<file path="src/rtl/pc_seq_unit.sv">
// pc_seq_unit -- program counter for the MIPS_CPU fetch stage.
//
// Holds the word address of the instruction being fetched and chooses the
// next one: sequential increment, stall, absolute jump or PC-relative branch.
//
// Optional feature, macro PC_CALL_STACK_EN:
//   Adds call/return with a RAS_DEPTH-entry return-address stack.
//   When the stack is full, a call overwrites the oldest entry.
//
// Parameters:
//   ADDR_W     PC width in bits; program memory is 2^ADDR_W words.
//   OFF_W      branch offset width, signed, <= ADDR_W.
//   RESET_ADDR PC value after reset; truncated to ADDR_W.
//   STEP       sequential increment in words.
//   RAS_DEPTH  return-stack entries; power of two, >= 2.
//
// Ports:
//   clk         rising-edge clock.
//   rst         synchronous, active-low reset.
//   en          advance enable; 0 holds the PC.
//   jump_en     load jump_addr.
//   jump_addr   absolute jump target.
//   branch_en   add sign-extended branch_off to pc_out.
//   branch_off  signed branch offset.
//   call_en     (stack only) push pc_seq, then jump to jump_addr.
//   ret_en      (stack only) pop the top entry into the PC.
//   ras_empty   (stack only) stack holds no entries.
//   ras_full    (stack only) stack holds RAS_DEPTH entries.
//   pc_out      registered current PC.
//   pc_seq      pc_out + STEP, combinational, wrapping.
//   redirect    1 for the cycle after a jump/branch/call/ret is taken.
//
// Next-PC priority, highest first: ret, call, jump, branch, stall, increment.
// Redirects are taken even while en is low.
module pc_seq_unit #(
  parameter int ADDR_W     = 10,
  parameter int OFF_W      = 8,
  parameter int RESET_ADDR = 0,
  parameter int STEP       = 1,
  parameter int RAS_DEPTH  = 4
) (
  input  logic              clk,
  input  logic              rst,
  input  logic              en,
  input  logic              jump_en,
  input  logic [ADDR_W-1:0] jump_addr,
  input  logic              branch_en,
  input  logic [OFF_W-1:0]  branch_off,
`ifdef PC_CALL_STACK_EN
  input  logic              call_en,
  input  logic              ret_en,
  output logic              ras_empty,
  output logic              ras_full,
`endif
  output logic [ADDR_W-1:0] pc_out,
  output logic [ADDR_W-1:0] pc_seq,
  output logic              redirect
);

  localparam logic [ADDR_W-1:0] RESET_PC = ADDR_W'(RESET_ADDR);
  localparam logic [ADDR_W-1:0] STEP_W   = ADDR_W'(STEP);

  logic [ADDR_W-1:0] pc_nxt;
  logic              redirect_nxt;
  logic [ADDR_W-1:0] branch_tgt;

  assign pc_seq = pc_out + STEP_W;

  // Signed cast then resize sign-extends the offset; the add wraps mod 2^ADDR_W.
  assign branch_tgt = pc_out + ADDR_W'($signed(branch_off));

`ifdef PC_CALL_STACK_EN
  localparam int PTR_W = (RAS_DEPTH > 1) ? $clog2(RAS_DEPTH) : 1;
  localparam logic [PTR_W:0] DEPTH_C = (PTR_W + 1)'(RAS_DEPTH);

  // wr_ptr points at the next free slot; with a power-of-two depth the
  // pointer wraps naturally, so a push when full overwrites the oldest entry.
  logic [ADDR_W-1:0] ras_mem [RAS_DEPTH];
  logic [PTR_W-1:0]  wr_ptr;
  logic [PTR_W:0]    ras_count;
  logic [PTR_W-1:0]  top_ptr;
  logic              push;
  logic              pop;

  assign top_ptr   = wr_ptr - PTR_W'(1);
  assign ras_empty = (ras_count == '0);
  assign ras_full  = (ras_count == DEPTH_C);
`endif

  always_comb begin
    pc_nxt       = pc_out;
    redirect_nxt = 1'b0;
`ifdef PC_CALL_STACK_EN
    push = 1'b0;
    pop  = 1'b0;
    if (ret_en) begin
      // A ret with nothing to pop falls through sequentially, no redirect.
      // A simultaneous call is dropped entirely.
      if (!ras_empty) begin
        pc_nxt       = ras_mem[top_ptr];
        redirect_nxt = 1'b1;
        pop          = 1'b1;
      end else begin
        pc_nxt = pc_seq;
      end
    end else if (call_en) begin
      pc_nxt       = jump_addr;
      redirect_nxt = 1'b1;
      push         = 1'b1;
    end else
`endif
    if (jump_en) begin
      pc_nxt       = jump_addr;
      redirect_nxt = 1'b1;
    end else if (branch_en) begin
      pc_nxt       = branch_tgt;
      redirect_nxt = 1'b1;
    end else if (en) begin
      pc_nxt = pc_seq;
    end
  end

  always_ff @(posedge clk) begin
    if (!rst) begin
      pc_out   <= RESET_PC;
      redirect <= 1'b0;
    end else begin
      pc_out   <= pc_nxt;
      redirect <= redirect_nxt;
    end
  end

`ifdef PC_CALL_STACK_EN
  // Entries need no reset: ras_count gates every read.
  always_ff @(posedge clk) begin
    if (rst && push) begin
      ras_mem[wr_ptr] <= pc_seq;
    end
  end

  always_ff @(posedge clk) begin
    if (!rst) begin
      wr_ptr    <= '0;
      ras_count <= '0;
    end else if (push) begin
      wr_ptr <= wr_ptr + PTR_W'(1);
      if (!ras_full) begin
        ras_count <= ras_count + (PTR_W + 1)'(1);
      end
    end else if (pop) begin
      wr_ptr    <= top_ptr;
      ras_count <= ras_count - (PTR_W + 1)'(1);
    end
  end
`endif

endmodule

</file>
<file path="config.mk">
export PLATFORM = ihp-sg13g2
export DESIGN_NAME = pc_seq_unit
export DESIGN_NICKNAME = d
export VERILOG_FILES = /design/src/rtl/pc_seq_unit.sv
export SDC_FILE = /design/constraint.sdc
export NUM_CORES = 1
export LEC_CHECK = 0
export BUFFER_PORTS_ARGS = -buffer_cell sg13g2_buf_4
export CORE_UTILIZATION = 45
export DETAILED_ROUTE_END_ITERATION = 8
export PLACE_DENSITY = 0.82
export SYNTH_ARGS = -nofsm -noshare
export SYNTH_HDL_FRONTEND = slang
export SYNTH_SLANG_ARGS = --single-unit
</file>
<file path="constraint.sdc">
create_clock -name clk -period 1.5 [get_ports clk]
set_input_delay 0 -clock clk [delete_from_list [all_inputs] [get_ports clk]]
set_output_delay 0 -clock clk [all_outputs]
set_load 0.03 [all_outputs]
</file>
# After elaboration in Yosys (flattened, before gate mapping)

Cells that the tools add are included.

Register bits after elaboration: 11
Input bits: 23
Output and inout bits: 21
Logic and storage cells: 10

Add/subtract/negate cells: 2
Mux-type cells: 5
Reductions and logical operators: 1

Operator list:

| operator              | count |
|---|---|
| $mux 10               | 3 |
| $add 10x1->10 const B | 1 |
| $add 10x10->10        | 1 |
| $reduce_bool 3->1     | 1 |
| $mux 1                | 2 |

# Longest topological paths before layout

Gate-level depths: netlist of run 1.

Word-level depth: 4
Mapped depth: 8

# Worst setup path after synthesis of run 1

No wires, ideal clock.

Kind: register to register
Start point: reg pc_out[0]
End point: reg pc_out[9]
Data arrival time: 1406 ps
Setup slack: -33 ps
Stages on the path, launching flop included: 9
Period minus slack after synthesis: 1533 ps
Cells stage by stage: dfrbpq_1 -> buf_8 -> a22oi_1 -> o21ai_1 -> a21oi_2 -> a221oi_1 -> a21oi_1 -> mux2_1 -> nand3_1

Longest elaborated chain between the ends: 4
Elaborated cells between the ends (all ways): 5

Ends and longest elaborated chain:

| what                     | RTL line | text |
|---|---|---|
| start: declaration       | 55       | `output logic [ADDR_W-1:0] pc_out,` |
| start signal: assignment | 128      | `pc_out <= pc_nxt;` |
| $add 10x1->10            | 67       | `assign pc_seq = pc_out + STEP_W;` |
| $mux 10                  | 118      | `end else if (en) begin` |
| $mux 10 *                | 115      | `end else if (branch_en) begin` |
| $mux 10 *                | 112      | `if (jump_en) begin` |

Every way passes the cells marked *; elsewhere a longest branch is shown, timed or not. The select of a mux whose other input is x is not followed.
A chain may end at the register's enable or synchronous reset.

# Final worst setup path of run 1

Start point: reg pc_out[1]
End point: reg pc_out[9]

Same word-level chain as after synthesis.

==> out/metrics.csv, run 1 <==
metric,value,unit
wl_metal3,2770,um
hold_class,in2reg,
max_slew_margin,88.0,%
numCtsBuffers,3,
crit_path_start_kind,flip-flop,
nets,295,
ys_types,31,
place_area,3110,sq um
status,completed,
required,1560,ps
ys_ff_latch,11,
crit_arrival,1510,ps
post_drt_wl_per_cell,22.5,um
yosys.area_share.xor_xnor,9.78,%
synth.most_common_cell,nand2_1,
end_kind,flip-flop,
core-area,4900,sq um
totalWireLength,6100,um
synth_comb_area_leader,simple AND/OR/NAND/NOR gates,
seq_area_frac_synth,22.7,%
via_count,1652,
routabilityCongestion,0.500,
setup_violations,0,
finalSetupTns,0,ps
yosys-top-cells-count,"25 x nand2_1, 19 x nor2_1, 18 x o21ai_1",
drive_gt1_share,19.6,%
fin_ws,50.0,ps
vias_per_cell,6.10,
cap_violations,0,
num_rows,18,
syn_to_final_growth,36.7,%
powerDensity,301,nW/um^2
final_cells,271,
ys.flop_type,dfrbpq_1,
yosys_warnings,1,
tritoncts,done,
grt_pass1_wl,9960,um
synth_compound_area_share,22.5,%
path_clk_slew,50,ps
firstDrtPassIters,4,
fmax,0.690,GHz
grt_use_total,7.67,%
grt-ovfl-total,0,
maxSlewViolCount,0,
grt_max_degree,9,
place_ws,32.5,ps
port_buffers,43,
synth_area_leader_cell,dfrbpq_1,
crit_type,reg2reg,
syn_inst,199,
ios,44,
yosys-mux-area-fraction,2.29,%
skew,7.57,ps
hold_viol,0,
clock_latency,180,ps
antenna_found_initial,0,
p_leak,120,nW
fp.dieArea,11600,sq um
cts_sinks,11,
synth_top_area_share,22.7,%
synthSimpleGateAreaFrac,36.5,%
netlist_area,2380,sq um
top_layer_used,Metal5,
drtIter0Drc,170,
n_antenna_cell,0,
drc,0,
p_total,976,uW
ir_worst_vdd,4370,uV
worst_pin_slew,301,ps
drv_fanout,0,
cp_max_fo,7,
grt_pass1_vias,1651,
place_hpwl,4930,um
die_w,108,um
place_inst,259,
root_buffer,buf_4,
wl_metal2,3070,um
fin_area,3250,sq um
wl_metal4,241,um
synthTopCellsByArea,"dfrbpq_1 23%, nand2_1 7.6%, o21ai_1 6.9%, nand3_1 6.1%, xnor2_1 6.1%",
syn_area_per_cell,11.9,sq um
finalCritPeriodShare,96.7,%
taps,0,
start_util,48.5,%
clockBufferDepth,2,
antenna_left,0,
finalCriticalPeriod,1450,ps
die-height,108,um
htree_levels,1,
[final cells by class]
| cell class | instances | area, sq um |
|---|---|---|
| Timing Repair Buffer | 68 | 838 |
| Clock inverter | 1 | 5.44 |
| Sequential cell | 11 | 543 |
| Inverter | 9 | 49.0 |
| Multi-Input combinational cell | 168 | 1690 |
| Fill cell | 275 | 1650 |
| Clock buffer | 3 | 43.5 |
| Tie cell | 11 | 79.8 |
[power by group]
part | total (mW) | internal (mW) | switching, mW
logic | 0.379 | 0.170 | 0.209
registers | 0.446 | 0.425 | 0.0201
clock network | 0.151 | 0.0758 | 0.0754
[cells in the final DEF, fill, tap and decap left out, drive strengths merged]
cell type	synthesis	final
a21o	4	4
a21oi	16	16
a221oi	8	8
a22oi	5	5
and2	5	5
and3	1	1
and4	3	3
buf	10	68
dfrbpq	11	11
dlygate4sd3	0	3
inv	9	10
mux2	3	3
nand2	25	25
nand2b	4	4
nand3	16	16
nand3b	2	2
nand4	5	5
nor2	19	19
nor2b	4	4
nor3	4	4
nor4	2	2
o21ai	18	18
or2	4	4
or3	3	3
or4	1	1
tiehi	1	11
xnor2	10	10
xor2	6	6
[critical path, stage by stage, from the launching register on]
cell      delay (ps)
dfrbpq_2         220
a22oi_1          100
o21ai_1          240
a21oi_2          130
a221oi_1         200
buf_2            150
a21oi_1           80
mux2_1           150
nand3_1           70
[path summary, 6_finish.rpt]
path | slack (ps) | depth (start not counted) | from | end
worst max-delay path | 50 | 8 | pc_out[1]$_SDFFE_PN0P_ | pc_out[9]$_SDFFE_PN0P_
worst min-delay path | 7 | 3 | jump_addr[2] | pc_out[2]$_SDFFE_PN0P_
worst max register to register | 50 | 8 | pc_out[1]$_SDFFE_PN0P_ | pc_out[9]$_SDFFE_PN0P_
worst min register to register | 390 | 2 | pc_out[8]$_SDFFE_PN0P_ | pc_out[8]$_SDFFE_PN0P_
[per-layer routing]
layer | track usage [%] | up-vias
Metal4 | 0 | 2
Metal1 | - | 848
Metal5 | 0 | -
Metal3 | 12.2 | 57
Metal2 | 19.3 | 745
[sequential cells by signal, indices dropped and copies added (netlist names)]
| signal | count |
|---|---|
| pc_out | 10 |
| redirect | 1 |
[stage by stage]
| step | hold WS, ps | util, % |
|---|---|---|
| finish | 6.72 | 66.3 |
| global route | 3.04 | 66.3 |
| CTS | 2.72 | 65.4 |
| detailed placement | 178 | 63.4 |
| global placement | 175 | 63.4 |
| floorplan | 103 | - |
[what timing repair did]
item                                    in CTS  in global routing
hold endpoints to repair                     3                  0
resized for setup                            0                  2
endpoints found under the setup margin       0                  4
hold buffers                                 3                  0
setup buffers                                0                  5
[kinds of logic (layout without fill, tap and decap cells)]
kind of cell,count (synthesis),count (layout)
simple gates,98,98
compound gates,51,51
other cells,1,11
mux,3,3
buf+inv,19,81
flops,11,11
xor+xnor,16,16
Note: power is estimated with default switching activity, not from simulation.
==> run 2, diff against run 1 <==
--- a/config.mk
+++ b/config.mk
@@ -6,9 +6,9 @@
 export NUM_CORES = 1
 export LEC_CHECK = 0
 export BUFFER_PORTS_ARGS = -buffer_cell sg13g2_buf_4
-export CORE_UTILIZATION = 45
+export CORE_UTILIZATION = 49
 export DETAILED_ROUTE_END_ITERATION = 8
-export PLACE_DENSITY = 0.82
+export PLACE_DENSITY = 0.88
 export SYNTH_ARGS = -nofsm -noshare
 export SYNTH_HDL_FRONTEND = slang
 export SYNTH_SLANG_ARGS = --single-unit
==> out/metrics.csv, run 2 (same netlist as run 1, synthesis figures left out) <==
metric,value,unit,change
crit_path_start,pc_out[1]$_SDFFE_PN0P_,,unchanged
r2r_start,pc_out[1]$_SDFFE_PN0P_,,unchanged
finalSetupTns,0,ps,unchanged
start_util,50.5,%,was 48.5%
fmax,0.699,GHz,was 0.690 GHz
reg2reg_depth,9,,was 8
register_area,543,sq um,unchanged
root_buffer,buf_2,,was buf_4
grt_pass1_wl,10100,um,was 9960 um
largestRegisters,"pc_out: 10 flops, redirect: 1 flops",,unchanged
required,1570,ps,was 1560 ps
die-height,105,um,was 108 um
hold_class,in2reg,,unchanged
nets,291,,was 295
skew,16.9,ps,was 7.57 ps
end_kind,flip-flop,,unchanged
multi_input_area,1690,sq um,about the same
crit_arrival,1500,ps,was 1510 ps
clock_latency,180,ps,about the same
crit_type,reg2reg,,unchanged
min_to,pc_out[5]$_SDFFE_PN0P_,,was pc_out[2]$_SDFFE_PN0P_
fin_area,3210,sq um,was 3250 sq um
n_fill_cell,278,,was 275
totalWireLength,6270,um,was 6100 um
r2r-end,pc_out[4]$_SDFFE_PN0P_,,was pc_out[9]$_SDFFE_PN0P_
via_count,1663,,was 1652
cap_violations,0,,unchanged
clockBufferDepth,2,,unchanged
finalCriticalPeriod,1430,ps,was 1450 ps
port_buffers,43,,unchanged
crit_path_start_kind,flip-flop,,unchanged
antenna_found_initial,0,,unchanged
antenna_left,0,,unchanged
grt-ovfl-total,0,,unchanged
drtIter0Drc,155,,was 170
place_hpwl,5020,um,was 4930 um
core-area,4700,sq um,was 4900 sq um
drv_fanout,0,,unchanged
grt_max_degree,9,,unchanged
grt_use_total,8.25,%,was 7.67%
worst_pin_slew,341,ps,was 301 ps
powerDensity,292,nW/um^2,was 301 nW/um^2
ir_worst_vdd,7470,uV,was 4370 uV
layout_commonest_cell,buf_4,,unchanged
setup_violations,0,,unchanged
path_clk_slew,80,ps,was 50 ps
tritoncts,done,,unchanged
min_from,jump_addr[5],,was jump_addr[2]
max_slew_margin,86.4,%,was 88.0%
hold_depth,3,,unchanged
die_w,105,um,was 108 um
status,completed,,unchanged
n_antenna_cell,0,,unchanged
layout_common_cells,"43 x buf_4, 25 x nand2_1, 19 x nor2_1",,"was 46 x buf_4, 25 x nand2_1, 19 x nor2_1, 19 x buf_1, 18 x o21ai_1"
drc,0,,unchanged
ios,44,,unchanged
finalCritPeriodShare,95.4,%,was 96.7%
vias_per_cell,6.23,,was 6.10
p_leak,108,nW,was 120 nW
taps,0,,unchanged
routabilityCongestion,0.497,,was 0.500
post_drt_wl_per_cell,23.5,um,was 22.5 um
fp.dieArea,10900,sq um,was 11600 sq um
htree_levels,1,,unchanged
grt_pass1_vias,1614,,was 1651
r2r_slack,70,ps,was 50 ps
drive_gt1_share,21.0,%,was 19.6%
cts_sinks,11,,unchanged
maxSlewViolCount,0,,unchanged
top_register,pc_out,,unchanged
place_area,3100,sq um,was 3110 sq um
numCtsBuffers,3,,unchanged
cp_max_fo,8,,was 7
firstDrtPassIters,4,,unchanged
hold_viol,0,,unchanged
syn_to_final_growth,35.0,%,was 36.7%
num_rows,18,,unchanged
largest_reg_flops,10,,unchanged
-- run 2: changes by cell type in the layout (fill, tap and decap cells not counted) --
cell | previous run | this run
and3_1 | 1 | 0
and4_2 | 0 | 1
and3_2 | 0 | 1
buf_1 | 19 | 14
buf_2 | 3 | 7
buf_4 | 46 | 43
and4_1 | 3 | 2
-- run 2: how the worst max path moves through the flow --
stage                                        end  slack (ps)  depth (start not counted)
after floorplan           pc_out[8]$_SDFFE_PN0P_          20                          8
after global placement    pc_out[9]$_SDFFE_PN0P_         100                          7
after detailed placement  pc_out[9]$_SDFFE_PN0P_          30                          7
after CTS                 pc_out[4]$_SDFFE_PN0P_          60                          7
after global routing      pc_out[8]$_SDFFE_PN0P_          -5                          8
final                     pc_out[4]$_SDFFE_PN0P_          70                          9
-- run 2: layout make-up --
class	count	area share, %
clock inverters	1	0.170
tie cells	11	2.49
multi-input cells	168	52.7
flip-flops and latches	11	16.9
clock buffers	3	0.849
inverters	9	1.53
repair buffers	64	25.3
-- run 2: what timing repair did --
action,CTS,global route
hold buffers,3,0
setup endpoints to repair,1,6
pin swaps,1,1
hold endpoints to repair,3,0
resized for setup,0,4
gates cloned,0,0
setup buffers,1,1
-- run 2: metal layers --
layer | GRT usage [%] | vias to the layer above | routed length, um
Metal5 | 0 | - | 0
Metal2 | 22.4 | 776 | 3220
Metal1 | - | 839 | -
Metal3 | 11.9 | 48 | 2860
Metal4 | 0.0451 | 0 | 193
-- run 2: metrics by stage --
| stage | hold slack (ps) | std cells | power (mW) | worst slack [ps] | util, % |
|---|---|---|---|---|---|
| after global placement | 178 | 258 | 0.807 | 98.5 | 65.9 |
| after CTS | 6.61 | 266 | 0.929 | 61.1 | 67.9 |
| after global routing | 12.9 | 267 | 0.983 | -4.73 | 68.2 |
| after detailed placement | 182 | 258 | 0.814 | 28.2 | 65.9 |
| after floorplan | 103 | 209 | 0.669 | 24.3 | - |
| final | 1.77 | 267 | 0.937 | 68.4 | 68.2 |
-- run 2: worst max-delay path, cell delays in order, from the launching register on --
cell and delay, ps:
dfrbpq_2 250, a22oi_1 120, o21ai_1 100, buf_2 120
a21oi_2 90, buf_1 130, o21ai_1 90, a221oi_1 220
nand4_1 150, nand3_1 60
-- run 2: report_power, final --
part | switching, mW | internal, mW
sequential | 0.0206 | 0.422
combinational | 0.214 | 0.168
clock | 0.0697 | 0.0423
total | 0.304 | 0.633
==> run 3, diff against run 2 <==
--- a/config.mk
+++ b/config.mk
@@ -6,9 +6,9 @@
 export NUM_CORES = 1
 export LEC_CHECK = 0
 export BUFFER_PORTS_ARGS = -buffer_cell sg13g2_buf_4
-export CORE_UTILIZATION = 49
+export CORE_UTILIZATION = 54
 export DETAILED_ROUTE_END_ITERATION = 8
-export PLACE_DENSITY = 0.88
+export PLACE_DENSITY = 0.92
 export SYNTH_ARGS = -nofsm -noshare
 export SYNTH_HDL_FRONTEND = slang
 export SYNTH_SLANG_ARGS = --single-unit
==> constraint.sdc (replaced) <==
create_clock -name clk -period 1.4 [get_ports clk]
set_input_delay 0 -clock clk [delete_from_list [all_inputs] [get_ports clk]]
set_output_delay 0 -clock clk [all_outputs]
set_load 0.03 [all_outputs]
==> out/metrics.csv, run 3 (same netlist as run 1, synthesis figures left out) <==
metric,value,unit,change
required,1450,ps,was 1570 ps
drtIter0Drc,151,,was 155
grt-ovfl-total,0,,unchanged
r2r_start,pc_out[1]$_SDFFE_PN0P_,,unchanged
status,completed,,unchanged
cap_violations,0,,unchanged
clockBufferDepth,2,,unchanged
routabilityCongestion,0.497,,about the same
path_clk_slew,80,ps,about the same
worst_pin_slew,278,ps,was 341 ps
grt_pass1_wl,10000,um,was 10100 um
hold_depth,3,,unchanged
htree_levels,1,,unchanged
final_cells,275,,was 267
fmax,0.730,GHz,was 0.699 GHz
drc,0,,unchanged
drive_gt1_share,22.9,%,was 21.0%
post_drt_wl_per_cell,22.7,um,was 23.5 um
place_inst,263,,was 258
largest_reg_flops,10,,unchanged
place_hpwl,4810,um,was 5020 um
fin_ws,30.7,ps,was 68.4 ps
maxSlewViolCount,0,,unchanged
setup_violations,0,,unchanged
die-height,101,um,was 105 um
core-area,4230,sq um,was 4700 sq um
start_util,56.2,%,was 50.5%
grt_use_total,8.31,%,was 8.25%
rsz0062_at_grt,true,,
grt_max_degree,9,,unchanged
numCtsBuffers,3,,unchanged
min_to,pc_out[0]$_SDFFE_PN0P_,,was pc_out[5]$_SDFFE_PN0P_
nets,299,,was 291
taps,0,,unchanged
ios,44,,unchanged
die_w,101,um,was 105 um
syn_to_final_growth,38.2,%,was 35.0%
cts_sinks,11,,unchanged
min_from,jump_addr[0],,was jump_addr[5]
n_antenna_cell,0,,unchanged
end_kind,flip-flop,,unchanged
crit_arrival,1420,ps,was 1500 ps
via_count,1741,,was 1663
layout_common_cells,"43 x buf_4, 24 x nand2_1, 19 x nor2_1, 19 x buf_1, 18 x o21ai_1",,"was 43 x buf_4, 25 x nand2_1, 19 x nor2_1"
p_leak,83.1,nW,was 108 nW
finalCritPeriodShare,97.8,%,was 95.4%
finalCriticalPeriod,1370,ps,was 1430 ps
totalWireLength,6230,um,was 6270 um
max_slew_margin,88.9,%,was 86.4%
drv_fanout,0,,unchanged
reg2reg_depth,9,,unchanged
top_register,pc_out,,unchanged
crit_type,reg2reg,,unchanged
vias_per_cell,6.33,,was 6.23
root_buffer,buf_2,,unchanged
grt_pass1_vias,1703,,was 1614
clock_latency,180,ps,about the same
ir_worst_vdd,3800,uV,was 7470 uV
antenna_found_initial,0,,unchanged
r2r_slack,30,ps,was 70 ps
num_rows,17,,was 18
cp_max_fo,5,,was 8
antenna_left,0,,unchanged
largestRegisters,"pc_out: 10 flops, redirect: 1 flops",,unchanged
place_ws,28.0,ps,was 28.2 ps
tritoncts,done,,unchanged
port_buffers,43,,unchanged
powerDensity,310,nW/um^2,was 292 nW/um^2
crit_path_start_kind,flip-flop,,unchanged
hold_class,in2reg,,unchanged
firstDrtPassIters,4,,unchanged
fp.dieArea,10300,sq um,was 10900 sq um
fin_util,77.7,%,was 68.2%
layout_commonest_cell,buf_4,,unchanged
r2r-end,pc_out[4]$_SDFFE_PN0P_,,unchanged
skew,9.53,ps,was 16.9 ps
p_total,1.02,mW,was 937 uW
hold_viol,0,,unchanged
-- run 3: cell count changes in the layout (fill, tap and decap cells not counted), sizes merged --
| cell | before | now |
|---|---|---|
| buf | 64 | 72 |
-- run 3: worst max-delay path by stage --
stage | from | endpoint | slack [ps]
global route | pc_out[1]$_SDFFE_PN0P_ | pc_out[4]$_SDFFE_PN0P_ | -40
finish | pc_out[1]$_SDFFE_PN0P_ | pc_out[4]$_SDFFE_PN0P_ | 30
detailed placement | pc_out[1]$_SDFFE_PN0P_ | pc_out[9]$_SDFFE_PN0P_ | 30
global placement | pc_out[0]$_SDFFE_PN0P_ | pc_out[6]$_SDFFE_PN0P_ | 80
floorplan | pc_out[0]$_SDFFE_PN0P_ | pc_out[9]$_SDFFE_PN0P_ | -50
CTS | pc_out[0]$_SDFFE_PN0P_ | pc_out[6]$_SDFFE_PN0P_ | 30
-- run 3: metrics by stage --
stage / hold WS, ps / cell area, sq um / TNS [ps]
after floorplan: 103 / 2490 / -54.7
after global placement: 177 / 3140 / 0
after detailed placement: 175 / 3140 / 0
after CTS: 0.691 / 3200 / 0
after global routing: 5.09 / 3280 / -198
final: 8.53 / 3280 / 0
-- run 3: layout make-up --
cell class	instances	area, sq um
Inverter	9	49.0
Multi-Input combinational cell	168	1700
Clock buffer	3	27.2
Fill cell	194	943
Timing Repair Buffer	72	875
Sequential cell	11	546
Clock inverter	1	5.44
Tie cell	11	79.8
-- run 3: worst max-delay path, stage by stage, from the launching register on --
cell,delay (ps)
dfrbpq_2,220
a22oi_1,90
o21ai_1,100
buf_2,120
buf_2,80
a21o_1,140
nand2_2,60
a221oi_1,190
or4_1,150
nand3_1,80
-- run 3: repair_timing --
item	in CTS	in global routing
setup buffers	1	4
pin swaps	1	6
hold buffers	1	2
hold endpoints to repair	1	2
setup endpoints to repair	2	8
resized for setup	0	9
-- run 3: where the power goes --
group,switching (mW),internal (mW)
clock network,0.0791,0.0454
registers,0.0158,0.453
logic,0.238,0.188
-- run 3: per-layer routing --
metal | global-route usage [%] | wire [um]
Metal2 | 21.5 | 3010
Metal4 | 0.236 | 436
Metal5 | 0 | 7
Metal3 | 12.8 | 2780
